`src/rtl/uart_tx_fifo.sv`:
```
// rtl/uart_tx_fifo.sv - UART transmitter with baud-rate enable and transmit FIFO
module uart_tx_fifo #(
    parameter int CLK_HZ     = 12000000,
    parameter int BAUD       = 9600,
    parameter int DATA_BITS  = 8,
    parameter int PARITY     = 0,
    parameter int STOP_BITS  = 1,
    parameter int FIFO_DEPTH = 4
) (
    input  logic                          hw_clk,
    input  logic                          rst,
    input  logic [DATA_BITS-1:0]          tx_data,
    input  logic                          tx_valid,
    output logic                          tx_ready,
    output logic                          tx,
    output logic                          busy,
    output logic [$clog2(FIFO_DEPTH):0]   fifo_count
);
    localparam int DIV = (CLK_HZ + BAUD / 2) / BAUD;
    localparam int CW  = $clog2(DIV);
    localparam int BW  = $clog2(DATA_BITS);
    localparam int AW  = $clog2(FIFO_DEPTH);
    localparam logic [CW-1:0] DIV_M1   = CW'(DIV - 1);
    localparam logic [BW-1:0] LAST_BIT = BW'(DATA_BITS - 1);
    localparam logic          LAST_STP = 1'(STOP_BITS - 1);

    if (DIV < 2) begin : g_bad_div
        $error("uart_tx_fifo: DIV must be at least 2");
    end

    typedef enum logic [2:0] {IDLE, START, DATA, PAR, STOP} state_t;

    state_t                  state_q, state_d;
    logic [DATA_BITS-1:0]    mem [FIFO_DEPTH];
    logic [AW-1:0]           wr_ptr_q, rd_ptr_q;
    logic [AW:0]             count_q;
    logic [DATA_BITS-1:0]    shift_q;
    logic [CW-1:0]           baud_q;
    logic [BW-1:0]           bit_q;
    logic                    stop_q;
    logic                    par_q;
    logic                    tx_q;
    logic                    push, pop, tick, last_bit, last_stop;

    assign tx_ready   = (count_q != (AW+1)'(FIFO_DEPTH));
    assign push       = tx_valid && tx_ready;
    assign tick       = (baud_q == DIV_M1);
    assign last_bit   = (bit_q == LAST_BIT);
    assign last_stop  = (stop_q == LAST_STP);
    assign tx         = tx_q;
    assign fifo_count = count_q;
    assign busy       = (state_q != IDLE) || (count_q != '0);

    always_ff @(posedge hw_clk or posedge rst) begin
        if (rst) state_q <= IDLE;
        else     state_q <= state_d;
    end

    always_comb begin
        state_d = state_q;
        pop     = 1'b0;
        case (state_q)
            IDLE:  if (count_q != '0) begin
                       pop     = 1'b1;
                       state_d = START;
                   end
            START: if (tick) state_d = DATA;
            DATA:  if (tick && last_bit) state_d = (PARITY != 0) ? PAR : STOP;
            PAR:   if (tick) state_d = STOP;
            STOP:  if (tick && last_stop) begin
                       // Chain straight into the next start bit when data is waiting
                       if (count_q != '0) begin
                           pop     = 1'b1;
                           state_d = START;
                       end else begin
                           state_d = IDLE;
                       end
                   end
            default: state_d = IDLE;
        endcase
    end

    always_ff @(posedge hw_clk) begin
        if (push) mem[wr_ptr_q] <= tx_data;
    end

    always_ff @(posedge hw_clk or posedge rst) begin
        if (rst) begin
            wr_ptr_q <= '0;
            rd_ptr_q <= '0;
            count_q  <= '0;
        end else begin
            if (push) wr_ptr_q <= wr_ptr_q + 1'b1;
            if (pop)  rd_ptr_q <= rd_ptr_q + 1'b1;
            case ({push, pop})
                2'b10:   count_q <= count_q + 1'b1;
                2'b01:   count_q <= count_q - 1'b1;
                default: count_q <= count_q;
            endcase
        end
    end

    always_ff @(posedge hw_clk or posedge rst) begin
        if (rst) begin
            shift_q <= '0;
            baud_q  <= '0;
            bit_q   <= '0;
            stop_q  <= 1'b0;
            par_q   <= 1'b0;
            tx_q    <= 1'b1;
        end else if (pop) begin
            shift_q <= mem[rd_ptr_q];
            par_q   <= (PARITY == 1) ? ~^mem[rd_ptr_q] : ^mem[rd_ptr_q];
            baud_q  <= '0;
            bit_q   <= '0;
            stop_q  <= 1'b0;
            tx_q    <= 1'b0;
        end else if (state_q != IDLE) begin
            baud_q <= tick ? '0 : baud_q + 1'b1;
            if (tick) begin
                case (state_q)
                    START: tx_q <= shift_q[0];
                    DATA:  if (last_bit) begin
                               tx_q <= (PARITY != 0) ? par_q : 1'b1;
                           end else begin
                               shift_q <= {1'b0, shift_q[DATA_BITS-1:1]};
                               tx_q    <= shift_q[1];
                               bit_q   <= bit_q + 1'b1;
                           end
                    PAR:   tx_q   <= 1'b1;
                    STOP:  stop_q <= stop_q + 1'b1;
                    default: tx_q <= 1'b1;
                endcase
            end
        end
    end
endmodule

```
`config.mk`:
```
export PLATFORM = ihp-sg13g2
export DESIGN_NAME = uart_tx_fifo
export DESIGN_NICKNAME = d
export VERILOG_FILES = /design/src/rtl/uart_tx_fifo.sv
export SDC_FILE = /design/constraint.sdc
export NUM_CORES = 1
export LEC_CHECK = 0
export BUFFER_PORTS_ARGS = -buffer_cell sg13g2_buf_2
export CORE_UTILIZATION = 60
export DETAILED_ROUTE_END_ITERATION = 6
export PLACE_DENSITY = 0.88
export SLEW_MARGIN = 0
export SYNTH_ARGS = -nofsm -noshare
export SYNTH_HDL_FRONTEND = slang
export SYNTH_SLANG_ARGS = --single-unit
export TNS_END_PERCENT = 1
```
`constraint.sdc`:
```
create_clock -name hw_clk -period 1.74 [get_ports hw_clk]
set_clock_uncertainty 0.2 [all_clocks]
set_input_delay 0.435 -clock hw_clk [delete_from_list [all_inputs] [get_ports hw_clk]]
set_output_delay 0.435 -clock hw_clk [all_outputs]
set_load 0.01 [all_outputs]
```
-- Yosys cells after proc, flatten, opt, wreduce, memory -nomap -nowiden
Memories as Yosys holds them, arrays and structs flattened.
Cells that the tools add are included.
- bitwise operators: 1
- reduce and logical (&&, ||, !) cells: 16
- equality and inequality tests: 16
- add/sub/neg operators: 7
- muxes and demuxes: 35
- operators by type and width (operator ; count):
    8-bit two-way mux ; 5
    11-bit two-way mux ; 3
    3-bit two-way mux ; 10
    3-bit case mux with 5 select lines ; 1
    2-bit != test, second input constant ; 7
    1-bit two-way mux ; 13
    11-bit by 1-bit adder with 11-bit output, second input constant ; 1
    11-bit == test, second input constant ; 1
    2-bit nonzero test ; 5
    3-bit by 1-bit adder with 3-bit output, second input constant ; 2
    3-bit by 2-bit == test with 1-bit output, second input constant ; 2
    3-bit == test, second input constant ; 2
    3-bit case mux with 2 select lines ; 1
    3-bit AND reduction ; 2
    3-bit nonzero test ; 2
    5-bit AND reduction ; 1
    2-bit by 1-bit adder with 2-bit output, second input constant ; 2
    4-bit AND reduction ; 1
    3-bit by 1-bit == test with 1-bit output, second input constant ; 1
    1-bit logical AND ; 3
    3-bit zero test ; 1
    3-bit != test, second input constant ; 1
    1-bit case mux with 3 select lines ; 1
    3-bit by 1-bit subtractor with 3-bit output, second input constant ; 1
    6 further kinds ; 6
- logic and storage cells: 85
- flip-flop bits (word level): 34
- RAM bits: 32
- memories: 1
- output and inout bits: 6
- memory list (name ; depth ; bits a word ; rd ports ; clocked after memory_dff ; wr ports ; line ; text):
    mem ; 4 ; 8 ; 1 ; 0 ; 1 ; 34 ; logic [DATA_BITS-1:0] mem [FIFO_DEPTH];

-- Logic depth before layout (Yosys ltp)
- depth in word-level cells: 6
- depth in mapped cells: 8
- depth with buffers taken out: 7

-- Worst setup path after synthesis
OpenSTA, ideal clock, no wires.
- path type: reg-to-reg
- from: register count_q[0] (netlist: fifo_count[0])
- to: memory mem[0][0]
- period minus slack after synthesis: 1.480 ns
- cell stages (with the launch flop): 8
- library setup time: 0.122 ns
- arrival time: 1.159 ns
- path slack: 0.260 ns
- path buffers: 1
- required time: 1.418 ns
- cell sequence: dfrbpq_1 -> or2_1 -> or2_1 -> and2_1 -> buf_2 -> inv_1 -> nor3_2 -> mux2_1
- word-level cells in the longest chain between the ends: 4
- RTL lines (element ; line ; text):
    start, declared ; 36 ; logic [AW:0] count_q;
    start signal, assigned ; 96 ; 2'b10: count_q <= count_q + 1'b1;
    start signal, assigned ; 97 ; 2'b01: count_q <= count_q - 1'b1;
    start signal, assigned ; 98 ; default: count_q <= count_q;
    3-bit != test ; 45 ; assign tx_ready = (count_q != (AW+1)'(FIFO_DEPTH));
    via tx_ready ; 14 ; output logic tx_ready,
    1-bit logical AND ; 46 ; assign push = tx_valid && tx_ready;
    1-bit two-way mux ; 84 ; if (push) mem[wr_ptr_q] <= tx_data;
    1-bit two-way mux (implied by the code) ; 84 ;
    end, declared ; 34 ;
The timed path passes the listed nets, and every way through them passes these cells.

-- Worst setup path after layout
- from: register state_q[0]
- to: output busy
- word-level cells in the longest chain between the ends: 2
- RTL lines (element ; line ; text):
    start, declared ; 33 ; state_t state_q, state_d;
    start signal, assigned ; 56 ; else state_q <= state_d;
    3-bit nonzero test ; 52 ; assign busy = (state_q != IDLE) || (count_q != '0);
    1-bit logical OR ; 52 ;
    end, declared ; 16 ; output logic busy,
No other way between the ends.

==> results.ini <==
[outcome]
run_status = finished with violations
failed_checks = max-fanout violations

[floorplan]
initial_core_util_pct = 62.53
boundaryPins = 17
core_region_area_sq_um = 9253
tapcell.inserted = 0
rows = 25
x_dimension_of_the_die_um = 133.2
die-height_um = 133.2
floorplan.die_area_sq_um = 17740

[layout]
layout.nets = 368
n_antenna_cell = 0
most-common-layout-cells = 65 x dfrbpq_1, 33 x mux2_1, 32 x tiehi, 25 x inv_1, 24 x buf_1
flow.area_growth_from_synthesis_pct = 15.55
layout_commonest_cell = dfrbpq_1
post_route_cells_drive_above_1_share_pct = 12.74
utilization_pct = 72.25

[route]
drc = 0
detail_route.wl_per_cell_um = 23.76
firstDrtPassIters = 4
ant_nets = 0
initialDrtViolationCount = 117
drt-vias-per-instance = 5.813
drt_wl_total_mm = 8.769
dr_total_vias = 2145

[critical_path]
critPathArrivalTime_ns = 1.03
timing.critical_path.to_type = primary output
critical-path-max-stage-delay_ns = 0.21
minimum_setup_slack_among_reg_to_reg_paths_ns = 0.14
timing.critical_path.max_delay_family = simple AND/OR/NAND/NOR gates
setup.worst_path.start_class = flop
timing_worst_setup_path_type = flop to primary output
crit_path_top_delay_cell = dfrbpq_1
worstPathCellList = or2_2 -> nor4_2 -> inv_2 -> buf_2
rr_startpoint = baud_q[6]$_DFFE_PP0P_
cp_num_buf_inv = 2
worst-endpoint-required_ns = 1.10
rr_worst_depth = 7
r2r-end = baud_q[8]$_DFFE_PP0P_
critical_path.max_fanout = 5

[cts]
cts.hold.buffers_added = 0
maximum_root_to_sink_buffer_count = 2
root_buffer = buf_4
cts_inserted_buffers = 17
htree_num_levels = 4
clk_transition_reported_paths_ns = 0.03
worst_skew_pair.late_latency_ns = 0.32
cts_tree = done
clock-sinks = 66

[yosys]
synth_warnings = 1
combined_area_of_all_synthesized_cells_sq_um = 5786
post_synthesis_average_cell_area_sq_um = 21.19
synth-seq-area-share_pct = 55.88
synth_comb_area_leader = multiplexers
synth_xor_area_share_pct = 3.763
synth-seq-cells = 66
simple_logic_cell_fraction_of_the_synthesized_area_pct = 14.93
ys_types = 35
synth-compound-area-share_pct = 5.578
yosys-mux-area-fraction_pct = 15.62
synthCells = 273

[power_and_ir_drop]
power.sequential.fraction_pct = 54.9
static-leakage-power_nw = 201.4
p_clk_share_pct = 19.4
maximum_vdd_drop_mv = 6.951
comb_power_share_pct = 25.7
power_report.internal_total_w = 0.004510
p_switching_w = 0.001400
power.switching_fraction_pct = 23.69
power.density_nw_per_um2 = 883.9

[placed_design]
port_buffers = 16
gp_congestion = 0.4665
hpwlAfterDp_mm = 6.472

[min_path]
hold_path.class = flop to flop
min_from = bit_q[2]$_DFFE_PP0P_
cells_on_worst_hold_path = 2
whs_endpoint = bit_q[2]$_DFFE_PP0P_

[sta]
rsz_0062_raised_after_global_routing = no
timing.fmax_mhz = 602.4
slew_headroom_pct = 87.36
finalWorstPathRequiredPeriod_ns = 1.660
slew_violations = 0
timing_hold_violations_final = 0
timing.setup.tns_ns = 0
fin_crit_sh_pct = 95.41
fanout_violations = 1
setup_viol = 0
timing_worst_slew_pin_value_ns = 0.3169

[grt]
wire_length_of_the_first_global_routing_pass_mm = 14.52
antenna_found_initial = 0
grt_pass1_vias = 2299
overflow = 0
grt_max_degree = 17
gr-usage-all-layers_pct = 7.357

[flow_run]
drv.max_cap_violation_count = 0

[how the worst max path moves through the flow]
stage,from,end,slack [ns],cells after the start
floorplan,fifo_count[0]$_DFFE_PP0P_,mem[0][0]$_DFFE_PP_,0.26,7
global placement,baud_q[0]$_DFFE_PP0P_,baud_q[8]$_DFFE_PP0P_,0.19,7
detailed placement,baud_q[6]$_DFFE_PP0P_,baud_q[8]$_DFFE_PP0P_,0.15,7
CTS,fifo_count[1]$_DFFE_PP0P_,busy,0.03,4
global route,state_q[0]$_DFFE_PP0P_,busy,0.0002,4
finish,state_q[0]$_DFFE_PP0P_,busy,0.08,4
[Yosys cell counts]
cell | instances | area share [%]
mux2_1 | 33 | 10
xor2_1 | 7 | 1.8
nand2b_1 | 4 | 0.63
buf_16 | 1 | 0.78
xnor2_1 | 8 | 2.0
nand2_2 | 2 | 0.38
nand3b_1 | 2 | 0.44
and4_1 | 1 | 0.25
buf_4 | 1 | 0.25
nand3_1 | 12 | 1.9
dfrbpq_1 | 66 | 56
a22oi_1 | 6 | 1.1
nor2b_1 | 2 | 0.31
or3_1 | 1 | 0.22
a21o_1 | 6 | 1.3
nor4_2 | 2 | 0.75
nor2_1 | 17 | 2.1
nand4_1 | 1 | 0.19
or2_1 | 5 | 0.78
inv_1 | 11 | 1.0
nor3_1 | 9 | 1.4
and3_1 | 1 | 0.22
or4_1 | 3 | 0.75
buf_1 | 5 | 0.63
mux4_1 | 8 | 5.3
and2_1 | 7 | 1.1
buf_8 | 2 | 0.82
o21ai_1 | 11 | 1.7
buf_2 | 3 | 0.47
nor4_1 | 3 | 0.56
nor3_2 | 1 | 0.28
tiehi | 1 | 0.13
nand2_1 | 21 | 2.6
a21oi_1 | 9 | 1.4
inv_2 | 1 | 0.13
[registers in the layout (all words and copies together) (netlist names)]
signal	cells
wr_ptr_q	2
fifo_count	3
mem	32
rd_ptr_q	2
bit_q	3
stop_q	1
shift_q	8
tx	1
baud_q	11
state_q	3
[power by group through the flow]
stage	logic [W]	registers [W]	clock network (W)
2_1_floorplan	0.00132	0.00314	0
3_3_place_gp	0.00142	0.00324	0
3_5_place_dp	0.00147	0.00327	0
4_1_cts	0.00149	0.00326	0.00116
5_1_grt	0.00169	0.00331	0.00123
6_report	0.00152	0.00325	0.00115
[worst register-to-register path, stage delays in order (launching register included)]
cell	delay [ns]
dfrbpq_1	0.22
nand2_2	0.08
or4_1	0.25
o21ai_1	0.23
and2_1	0.16
buf_1	0.13
o21ai_1	0.09
a21o_1	0.12
[stage by stage]
step                cell area [sq um]  hold WS [ns]  total power, W  setup WS, ns  std cells
global placement                 6164       0.07649        0.004661        0.1950        331
CTS                              6635       0.09240        0.005907       0.02701        362
finish                           6686       0.09041        0.005910       0.07995        369
floorplan                        6011       0.06421        0.004466        0.2597        304
detailed placement               6164       0.08297        0.004746        0.1532        331
global route                     6686       0.09455        0.006228     0.0001880        369
[cells by family (layout without fill, tap and decap cells)]
group | Yosys count | count (layout)
compound gates | 32 | 32
mux | 41 | 41
flops | 66 | 66
buf+inv | 24 | 89
other cells | 1 | 32
simple gates | 94 | 94
xor+xnor | 15 | 15
[per-layer routing]
metal	track usage (%)	wire, um	vias to the layer above
Metal2	19.65	5025	937
Metal5	0	0	-
Metal3	10.84	3550	41
Metal4	0	193	0
Metal1	-	-	1167
[cell type report]
type	count	area, sq um
multi-input cells	182	2310
clock buffers	17	391.9
clock inverters	14	76.20
flip-flops and latches	66	3235
fillers	409	2567
tie cells	32	232.2
repair buffers	46	373.8
inverters	12	67.13
[repair_timing]
| action | CTS | global route |
|---|---|---|
| setup buffers | 0 | 7 |
| resized for setup | 2 | 0 |
| setup endpoints to repair | 1 | 1 |
| pin swaps | 1 | 2 |
Power figures use the tool's default switching activity.
